--- config.mk ---
export PLATFORM = ihp-sg13g2
export DESIGN_NAME = pcie_csr_regfile
export DESIGN_NICKNAME = d
export VERILOG_FILES = /design/src/rtl/pcie_csr_regfile.sv
export SDC_FILE = /design/constraint.sdc
export NUM_CORES = 1
export LEC_CHECK = 0
export BUFFER_PORTS_ARGS = -buffer_cell sg13g2_buf_2
export CAP_MARGIN = 5
export CELL_PAD_IN_SITES_DETAIL_PLACEMENT = 1
export CELL_PAD_IN_SITES_GLOBAL_PLACEMENT = 1
export CORE_MARGIN = 20
export CORE_UTILIZATION = 45
export CTS_CLUSTER_DIAMETER = 100
export DETAILED_ROUTE_END_ITERATION = 12
export GPL_TIMING_DRIVEN = 0
export PLACE_DENSITY = 0.85
export SLEW_MARGIN = 20
export SYNTH_ARGS = -nofsm -noshare
export SYNTH_HDL_FRONTEND = slang
export SYNTH_SLANG_ARGS = --single-unit
--- constraint.sdc ---
create_clock -name clk -period 2 [get_ports clk]
set_clock_uncertainty 0.1 [all_clocks]
set_input_delay 0.4 -clock clk [delete_from_list [all_inputs] [get_ports clk]]
set_output_delay 0.4 -clock clk [all_outputs]
set_load 0.1 [all_outputs]
--- src/rtl/pcie_csr_regfile.sv ---
// PCIe-subsystem CSR block: DFH, scratchpads, live status with sticky W1C errors.
// Optional ERR_LOG at +0x018 when PCIE_CSR_ERR_LOG_EN is defined.
module pcie_csr_regfile #(
    parameter logic [31:0] BASE_ADDR   = 32'h10000,
    parameter int          ADDR_W      = 20,
    parameter int          NUM_SCRATCH = 1,
    parameter int          STAT_W      = 16,
    parameter int          ERR_W       = 8,
    parameter logic [63:0] DFH_VALUE   = 64'h3000_0000_1000_0020
) (
    input  logic              clk,
    input  logic              rst_n,
    input  logic [ADDR_W-1:0] csr_addr,
    input  logic              csr_write,
    input  logic              csr_read,
    input  logic [63:0]       csr_wdata,
    input  logic [7:0]        csr_byteen,
    output logic              csr_waitrequest,
    output logic [63:0]       csr_readdata,
    output logic              csr_readdatavalid,
    input  logic [STAT_W-1:0] stat_in,
    input  logic [ERR_W-1:0]  err_in
);
    typedef enum logic {ST_INIT, ST_RUN} state_t;
    state_t state_reg, state_next;

    always_ff @(posedge clk or negedge rst_n) begin
        if (!rst_n) state_reg <= ST_INIT;
        else        state_reg <= state_next;
    end

    always_comb begin
        state_next      = state_reg;
        csr_waitrequest = 1'b1;
        case (state_reg)
            ST_INIT: state_next = ST_RUN;
            ST_RUN:  csr_waitrequest = 1'b0;
            default: state_next = ST_INIT;
        endcase
    end

    logic        rd_acc, wr_acc, in_win, wr_stat, mapped;
    logic [31:0] addr_ext, off32;
    logic [8:0]  word;
    logic [63:0] wmask, rd_mux, stat_word;
    logic        unused_ok;

    assign rd_acc   = csr_read  & ~csr_waitrequest;
    assign wr_acc   = csr_write & ~csr_waitrequest;
    assign addr_ext = 32'(csr_addr);
    assign off32    = addr_ext - BASE_ADDR;
    // Below-base addresses wrap to a huge offset, so both bounds are needed.
    assign in_win   = (addr_ext >= BASE_ADDR) && (off32 < 32'h1000);
    assign word     = off32[11:3];
    assign wr_stat  = wr_acc && in_win && (word == 9'd2);
    assign unused_ok = ^{off32[31:12], off32[2:0]};

    genvar gi;
    generate
        for (gi = 0; gi < 8; gi++) begin : g_mask
            assign wmask[8*gi +: 8] = {8{csr_byteen[gi]}};
        end
    endgenerate

    logic [63:0] scratch_q [NUM_SCRATCH];

    generate
        for (gi = 0; gi < NUM_SCRATCH; gi++) begin : g_scratch
            logic        hit;
            logic [63:0] q_reg;
            // +0x8 is a second window onto scratch 0.
            assign hit = wr_acc && in_win &&
                         ((word == 9'(32 + gi)) || ((gi == 0) && (word == 9'd1)));
            always_ff @(posedge clk or negedge rst_n) begin
                if (!rst_n)   q_reg <= '0;
                else if (hit) q_reg <= (q_reg & ~wmask) | (csr_wdata & wmask);
            end
            assign scratch_q[gi] = q_reg;
        end
    endgenerate

    logic [STAT_W-1:0] stat_q_reg;
    logic [ERR_W-1:0]  sticky_reg, clr;

    assign clr = wr_stat ? (csr_wdata[32 +: ERR_W] & wmask[32 +: ERR_W]) : '0;

    // OR-ing err_in after the clear lets a coincident set win.
    always_ff @(posedge clk or negedge rst_n) begin
        if (!rst_n) begin
            stat_q_reg <= '0;
            sticky_reg <= '0;
        end else begin
            stat_q_reg <= stat_in;
            sticky_reg <= (sticky_reg & ~clr) | err_in;
        end
    end

    always_comb begin
        stat_word                  = '0;
        stat_word[STAT_W-1:0]      = stat_q_reg;
        stat_word[32 +: ERR_W]     = sticky_reg;
    end

`ifdef PCIE_CSR_ERR_LOG_EN
    logic [63:0] errlog_reg, errlog_new;
    logic        wr_log;

    assign wr_log = wr_acc && in_win && (word == 9'd3) && csr_byteen[7] && csr_wdata[63];

    always_comb begin
        errlog_new              = '0;
        errlog_new[63]          = 1'b1;
        errlog_new[62]          = wr_acc;
        errlog_new[ADDR_W-1:0]  = csr_addr;
    end

    always_ff @(posedge clk or negedge rst_n) begin
        if (!rst_n)
            errlog_reg <= '0;
        else if (wr_log)
            errlog_reg <= '0;
        else if ((rd_acc || wr_acc) && !mapped && !errlog_reg[63])
            errlog_reg <= errlog_new;
    end
`endif

    always_comb begin
        rd_mux = '0;
        mapped = 1'b0;
        if (in_win) begin
            case (word)
                9'd0: begin rd_mux = DFH_VALUE;    mapped = 1'b1; end
                9'd1: begin rd_mux = scratch_q[0]; mapped = 1'b1; end
                9'd2: begin rd_mux = stat_word;    mapped = 1'b1; end
`ifdef PCIE_CSR_ERR_LOG_EN
                9'd3: begin rd_mux = errlog_reg;   mapped = 1'b1; end
`endif
                default: begin
                    for (int i = 0; i < NUM_SCRATCH; i++) begin
                        if (word == 9'(32 + i)) begin
                            rd_mux = scratch_q[i];
                            mapped = 1'b1;
                        end
                    end
                end
            endcase
        end
    end

    // Snapshot at accept gives pre-write data for same-cycle read+write.
    logic        rd1_vld_reg, rd2_vld_reg;
    logic [63:0] rd1_data_reg, rd2_data_reg;

    always_ff @(posedge clk or negedge rst_n) begin
        if (!rst_n) begin
            rd1_vld_reg       <= 1'b0;
            rd1_data_reg      <= '0;
            rd2_vld_reg       <= 1'b0;
            rd2_data_reg      <= '0;
            csr_readdatavalid <= 1'b0;
            csr_readdata      <= '0;
        end else begin
            rd1_vld_reg       <= rd_acc;
            rd1_data_reg      <= rd_mux;
            rd2_vld_reg       <= rd1_vld_reg;
            rd2_data_reg      <= rd1_data_reg;
            csr_readdatavalid <= rd2_vld_reg;
            if (rd2_vld_reg) csr_readdata <= rd2_data_reg;
        end
    end
endmodule
==> results of run 1 <==
## critical path, delay by kind of cell
kind,cells,cell delay [ps]
buf+inv,6,900
simple gates,4,620
## layout make-up
| class | count | area share, % |
|---|---|---|
| multi-input combinational | 269 | 16.5 |
| tie | 1 | 0.0325 |
| timing repair buffer | 255 | 9.76 |
| sequential | 284 | 62.3 |
| inverter | 41 | 0.999 |
| clock inverter | 1 | 0.0487 |
| buffer | 31 | 1.31 |
| clock buffer | 49 | 9.07 |
## power groups by stage
stage	clock network (mW)	logic (mW)	registers, mW
finish	4.86	0.268	7.68
detailed placement	0	0.270	7.74
CTS	4.92	0.273	7.68
floorplan	0	0.0632	7.75
global route	5.11	0.294	7.67
global placement	0	0.227	7.80
## logic make-up (layout without fill, tap and decap cells)
group,after synthesis,count (layout)
AOI/OAI and AO/OA,36,36
xor gates and xnor gates,1,1
buffers and inverters,72,377
DFF,284,284
muxes,128,128
other,1,1
and+or+nand+nor,104,104
## timing repair
action,4_1_cts,5_1_grt
setup buffers,2,0
gates resized for setup,1,0
hold buffers,0,0
endpoints found under the setup margin,9,0
## metal layers
metal | track usage, % | share of wire (%) | up-vias
Metal1 | - | - | 2961
Metal2 | 20.5 | 58 | 2563
Metal3 | 11.7 | 41 | 25
Metal4 | 0 | 0.41 | 0
Metal5 | 0 | 0 | -
## cell usage in the layout, fill, tap and decap left out
master and n:
buf_16 40, nor3_2 1, and3_1 1, inv_4 1, nand4_1 8, a21o_1 1
nand3_1 23, buf_4 5, nand2b_1 3, buf_8 10, mux2_1 128, nor2b_1 3
nor3_1 10, a21oi_1 1, or4_1 2, or3_1 1, tiehi 1, buf_2 189
xnor2_1 1, or2_1 2, nor4_2 2, dfrbpq_1 284, buf_1 91, o21ai_1 25
and2_1 42, nor2_1 2, inv_1 41, nand2_1 4, a22oi_1 9
## worst max-delay path by stage
stage,start,endpoint,depth (start not counted)
3_3_place_gp,rst_n,rd2_data_reg[44],1
5_1_grt,csr_addr[7],rd1_data_reg[57],10
3_5_place_dp,csr_addr[13],rd1_data_reg[56],9
4_1_cts,csr_addr[7],rd1_data_reg[56],10
2_1_floorplan,csr_addr[13],g_scratch[0].q_reg[60],6
6_report,csr_addr[7],rd1_data_reg[59],10
## per-stage QoR
stage,cell area (µm²),worst slack [ps]
after global routing,22300,52.7
after global placement,19700,-2060
after CTS,22300,113
after floorplan,18100,419
after detailed placement,20300,-403
final,22300,156
==> flow_summary.ini, run 1 <==
[run_status]
status = completed

[placed_design]
hpwl_mm = 26.2
io_buffers = 181
dp_cells = 879
place.gp.congestion = 0.547

[timing]
finalCritPeriodShare_pct = 92.2
slew_headroom_pct = 85.9
final_max_slew_viol_count = 0
hold_viol = 0
holdWs_ps = 87.1
finalCriticalPeriod_ps = 1840
drv_fanout = 0
finalSetupViolations = 0
finalSetupTns_ps = 0
fmax_ghz = 0.542
grt_setup_unrepaired = no
worst_pin_slew_ps = 352

[detailed_routing]
firstDrtPassIters = 4
drt-initial-drc-count = 249
via_per_inst = 5.96
wl_mm = 34.2
via_count = 5549
ant_nets = 0
drc = 0
metal3_length_mm = 14.2
wl_metal4_um = 140
avgRoutedWirePerCell_um = 36.7
drt-metal2-wl_mm = 19.9

[synthesis]
postSynthCellCount = 626
synth.top_cell.area_share_pct = 76.8
synth_compound_area_share_pct = 1.91
ys_seq_area_share_pct = 76.8
synth-main-ff-cell = dfrbpq_1
yosys-top-cells-area = dfrbpq_1 (77%), mux2_1 (13%), and2_1 (2.1%)
syn_nets = 746
synthSimpleGateAreaFrac_pct = 5.45
syn_avg_cell_area_um2 = 28.9
synth_comb_area_leader = multiplexers
synthMuxAreaShare_pct = 12.8
synthesis.area_um2 = 18100
ys_warn_count = 1
synth_xor_area_share_pct = 0.0802
yosysMostFrequentCell = dfrbpq_1
ys_ff_latch = 284
synthTopCellsByCount = dfrbpq_1 (284), mux2_1 (128), and2_1 (42), inv_1 (41), o21ai_1 (25)
ys_types = 28
synth_top_area_cell = dfrbpq_1

[die]
taps = 0
io_pins = 186
initial_utilization_pct = 46.0
fp.coreArea_um2 = 39300
design.die.area_um2 = 57900
num_rows = 52
die_y_um = 241
die-width_um = 241

[clock_tree]
clk_latency_ps = 300
max-clock-path-buffers = 3
cts_buffers = 45
clockRootBuffer = buf_8
numClockSinks = 284
htreeDepth = 3
clk_pin_slew_ps = 20
cts_tree = done

[critical_path]
worstPathMaxFanout = 8
timing.rr.end = csr_readdata[26]
endpoint_kind = register
required_ps = 2080
r2r_setup_slack_ps = 490
setup.worst_path.class = input pin to register
cp_slowest_cell = buf_1
worstPathCellList = buf_2 -> nor4_2 -> and3_1 -> buf_1 -> and2_1 -> buf_2 -> buf_1 -> buf_2 -> buf_1 -> and2_1
ff2ff_path_depth = 5
rr_startpoint = rd2_vld_reg
critPathMaxStageDelay_ps = 220
worstSetupStartpointType = input pin
cp.arrival_ps = 1920

[global_routing]
grt_overflow = 0
grt_pass1_wl_mm = 50.8
grt_usage_pct = 7.82
grt_start_max_net_pins = 9
antenna_found_initial = 0
grt_pass1_vias = 6329

[pwr]
p_leak_nw = 1160
cellPowerDensity_nw_per_um2 = 573
peakVddDrop_mv = 5.72
combPwrFrac_pct = 2.1
switching_share_pct = 14.0
netSwitchingPower_mw = 1.79
seq_power_share_pct = 60.0
internal_power_mw = 11.0
clock_power_share_pct = 37.9
finalPower_mw = 12.8

[hold_path]
min_path_type = input pin to register
hold_end = stat_q_reg[4]
min_from = stat_in[4]
hold_depth = 1

[layout]
fin_util_pct = 56.8
area_growth_pct = 23.3
layout-drive-gt1-share_pct = 26.6
seqCellArea_um2 = 13900
multiInputGateArea_um2 = 3680
final_cells = 931
num_antenna_cells = 0
fillCellCount = 2162
nets = 1048

[job]
max_cap_viol_count = 0
Note: power is estimated with default switching activity, not from simulation.
==> run 2: changes to the inputs <==
- RECOVER_POWER: default -> 100
==> flow_summary.ini, run 2 (synthesis gave the netlist of run 1 again) <==
[run_status]
status = completed

[critical_path]
ff2ff_path_depth = 6
endpoint_kind = register
setup.worst_path.class = input pin to register
required_ps = 2060
worstSetupStartpointType = input pin
cp.arrival_ps = 1940
worstPathMaxFanout = 8

[timing]
slew_headroom_pct = 80.6
finalCriticalPeriod_ps = 1880
hold_viol = 0
finalCritPeriodShare_pct = 93.8
grt_setup_unrepaired = no
drv_fanout = 0
holdWs_ps = 87.8
worst_pin_slew_ps = 487
fmax_ghz = 0.533
finalSetupViolations = 0
final_max_slew_viol_count = 0

[detailed_routing]
via_count = 5603
ant_nets = 0
drt-initial-drc-count = 233
firstDrtPassIters = 4
wl_mm = 34.2
avgRoutedWirePerCell_um = 36.7
drc = 0
via_per_inst = 6.02

[die]
taps = 0
die_y_um = 241
design.die.area_um2 = 57900
fp.coreArea_um2 = 39300
initial_utilization_pct = 46.0
num_rows = 52
die-width_um = 241
io_pins = 186

[layout]
final_cell_area_um2 = 22200
area_growth_pct = 22.4
final_common_cell = dfrbpq_1
final_cell_mix = dfrbpq_1 (284), buf_1 (172), mux2_1 (128)
fin_util_pct = 56.3
multiInputGateArea_um2 = 3670
fillCellCount = 2191
final_cells = 931
seqCellArea_um2 = 13900
num_antenna_cells = 0
layout-drive-gt1-share_pct = 17.8
nets = 1048

[pwr]
p_leak_nw = 1160
peakVddDrop_mv = 5.73
cellPowerDensity_nw_per_um2 = 578

[hold_path]
min_path_type = register to register
hold_depth = 0

[global_routing]
grt_pass1_wl_mm = 50.8
grt_start_max_net_pins = 9
grt_pass1_vias = 6329
grt_usage_pct = 7.82
antenna_found_initial = 0
grt_overflow = 0

[placed_design]
dp_cells = 879
hpwl_mm = 26.2
place.gp.congestion = 0.547
placed_cell_area_um2 = 20300
io_buffers = 181

[clock_tree]
clk_pin_slew_ps = 20
clockRootBuffer = buf_8
cts_tree = done
cts_buffers = 45
htreeDepth = 3
numClockSinks = 284
clk_latency_ps = 300
max-clock-path-buffers = 3

[job]
max_cap_viol_count = 0
run 2: metrics by stage:
step | power (mW) | TNS [ps] | worst slack (ps)
floorplan | 7.81 | 0 | 419
global placement | 8.03 | -542560 | -2060
detailed placement | 8.01 | -16200 | -403
CTS | 12.9 | 0 | 113
global route | 13.1 | 0 | 51.9
finish | 12.8 | 0 | 124
run 2: cell type report:
type / instances / area share (%)
flip-flops and latches: 284 / 62.8
multi-input cells: 269 / 16.6
repair buffers: 255 / 9.25
clock buffers: 49 / 9.15
plain buffers: 31 / 1.14
inverters: 41 / 1.01
clock inverters: 1 / 0.0491
tie cells: 1 / 0.0328
run 2: timing repair:
action | CTS | global route
setup buffers | 2 | 0
setup endpoints to repair | 9 | 0
hold buffers | 0 | 0
resized for setup | 1 | 0
run 2: where the power goes:
| part | switching (mW) | internal, mW |
|---|---|---|
| clock network | 1.62 | 3.23 |
| logic | 0.156 | 0.110 |
| registers | 0.00390 | 7.67 |
| total | 1.78 | 11.0 |
run 2: metal layers:
| metal | up-vias | GRT usage [%] | part of all wire [%] | routed length, µm |
|---|---|---|---|---|
| Metal5 | - | 0 | 0 | 0 |
| Metal1 | 2962 | - | - | - |
| Metal3 | 20 | 11.7 | 42 | 14200 |
| Metal4 | 0 | 0 | 0.18 | 62 |
| Metal2 | 2621 | 20.5 | 58 | 19900 |
run 2: worst max-delay path, cell delays in order:
cell and delay (ps):
buf_2 60, or4_1 240, nor4_1 240, buf_1 150
buf_8 90, buf_1 180, buf_1 170, buf_1 210
nand3_1 140, o21ai_1 60
run 2: final timing paths:
path                                 start                endpoint  slack (ps)
max                           csr_addr[13]        rd1_data_reg[14]         120
min                        rd1_data_reg[5]         rd2_data_reg[5]          90
max reg2reg                      state_reg  g_scratch[0].q_reg[10]         490
min reg2reg                rd1_data_reg[5]         rd2_data_reg[5]          90
max in group asynchronous            rst_n  g_scratch[0].q_reg[58]         380
min in group asynchronous            rst_n             rd2_vld_reg         590
==> run 3: changes to the inputs <==
- CELL_PAD_IN_SITES_DETAIL_PLACEMENT: 1 -> 0
==> flow_summary.ini, run 3 (synthesis gave the netlist of run 1 again) <==
[layout]
final_cells = 931
final_common_cell = dfrbpq_1
fin_util_pct = 56.3
nets = 1048
fillCellCount = 1940
num_antenna_cells = 0
final_cell_mix = dfrbpq_1 (284), buf_1 (169), mux2_1 (128)
area_growth_pct = 22.4
layout-drive-gt1-share_pct = 18.3

[global_routing]
grt_pass1_vias = 5975
gr-usage-metal3_pct = 11.1
busiest_layer = Metal2
use_metal4_pct = 0.0375
grt_start_max_net_pins = 9
grt_usage_pct = 7.19
antenna_found_initial = 0
grt_pass1_wl_mm = 46.3
grt_overflow = 0
grtUsagemetal2_pct = 18.3

[clock_tree]
cts_buffers = 45
htreeDepth = 3
clk_latency_ps = 300
cts_tree = done
clk_pin_slew_ps = 30
numClockSinks = 284
clockRootBuffer = buf_8
max-clock-path-buffers = 3

[placed_design]
place_ws_ps = -391
dp_cells = 879
place.gp.congestion = 0.547
io_buffers = 181
hpwl_mm = 24.1

[timing]
final_max_slew_viol_count = 0
finalCritPeriodShare_pct = 93.1
grt_setup_unrepaired = no
drv_fanout = 0
finalSetupViolations = 0
finalSetupTns_ps = 0
slew_headroom_pct = 81.0
timing.final.ws_setup_ps = 138
worst_pin_slew_ps = 477
finalCriticalPeriod_ps = 1860
hold_viol = 0
fmax_ghz = 0.537

[critical_path]
crit_end = rd1_data_reg[38]
worstSetupStartpointType = input pin
endpoint_kind = register
rr_startpoint = state_reg
required_ps = 2060
setup.worst_path.class = input pin to register
r2r_setup_slack_ps = 460
worstPathMaxFanout = 8
cp.arrival_ps = 1920
ff2ff_path_depth = 6
critPathLaunch = csr_addr[7]
timing.rr.end = g_scratch[0].q_reg[4]

[die]
io_pins = 186
initial_utilization_pct = 46.0
die-width_um = 241
design.die.area_um2 = 57900
taps = 0
num_rows = 52
fp.coreArea_um2 = 39300
die_y_um = 241

[pwr]
combPwrFrac_pct = 2.0
p_leak_nw = 1240
peakVddDrop_mv = 4.32
internal_power_mw = 11.0
netSwitchingPower_mw = 1.75
clock_power_share_pct = 37.8
switching_share_pct = 13.7
seq_power_share_pct = 60.2
cellPowerDensity_nw_per_um2 = 576

[detailed_routing]
via_count = 5413
drt-initial-drc-count = 245
avgRoutedWirePerCell_um = 33.6
ant_nets = 0
via_per_inst = 5.81
firstDrtPassIters = 4
drc = 0
wl_mm = 31.3

[hold_path]
min_path_type = input pin to register
min_from = stat_in[6]

[job]
max_cap_viol_count = 0

[run_status]
status = completed
[run 3: timing repair]
action / CTS / global route
hold endpoints to repair: 0 / 0
endpoints found under the setup margin: 8 / 0
hold buffers: 0 / 0
resized for setup: 1 / 0
setup buffers: 2 / 0
[run 3: worst max-delay path, stage by stage]
cell and delay, ps:
buf_1 60, nor4_2 220, and3_1 170, buf_1 140, buf_1 150, buf_1 220, buf_1 170, buf_1 200
nand3_1 120, o21ai_1 70
[run 3: final cells by class]
| cell class | count | area [µm²] | area share [%] |
|---|---|---|---|
| Clock buffer | 49 | 2030 | 9.14 |
| Tie cell | 1 | 7.26 | 0.0327 |
| Sequential cell | 284 | 13900 | 62.8 |
| Clock inverter | 1 | 10.9 | 0.0491 |
| Multi-Input combinational cell | 269 | 3680 | 16.6 |
| Buffer | 31 | 247 | 1.11 |
| Inverter | 41 | 223 | 1.01 |
| Timing Repair Buffer | 255 | 2060 | 9.27 |
[run 3: layer usage]
| metal | wire length, µm | part of all wire, % | vias up |
|---|---|---|---|
| Metal5 | 0 | 0 | - |
| Metal4 | 398 | 1.3 | 0 |
| Metal3 | 13500 | 43 | 32 |
| Metal2 | 17400 | 56 | 2406 |
| Metal1 | - | - | 2975 |
[run 3: power by group through the flow]
stage	clock, mW	combinational, mW	sequential [mW]
after floorplan	0	0.0632	7.75
after global placement	0	0.227	7.80
after detailed placement	0	0.265	7.74
after CTS	4.89	0.267	7.68
after global routing	5.08	0.288	7.67
final	4.82	0.261	7.68
[run 3: how the worst min path moves through the flow]
| stage | cells after the start | to | slack [ps] |
|---|---|---|---|
| 2_1_floorplan | 0 | rd2_data_reg[0] | 80 |
| 5_1_grt | 1 | stat_q_reg[6] | 40 |
| 6_report | 1 | stat_q_reg[6] | 80 |
| 3_3_place_gp | 0 | rd2_data_reg[59] | 80 |
| 3_5_place_dp | 0 | rd2_data_reg[18] | 80 |
| 4_1_cts | 1 | stat_q_reg[13] | 60 |
[run 3: through the flow]
step	cell area, µm²	total power, mW	hold slack [ps]
detailed placement	20300	8.00	84.2
global route	22200	13.0	37.4
global placement	19700	8.03	83.8
floorplan	18100	7.81	83.6
finish	22200	12.8	82.1
CTS	22300	12.8	57.6
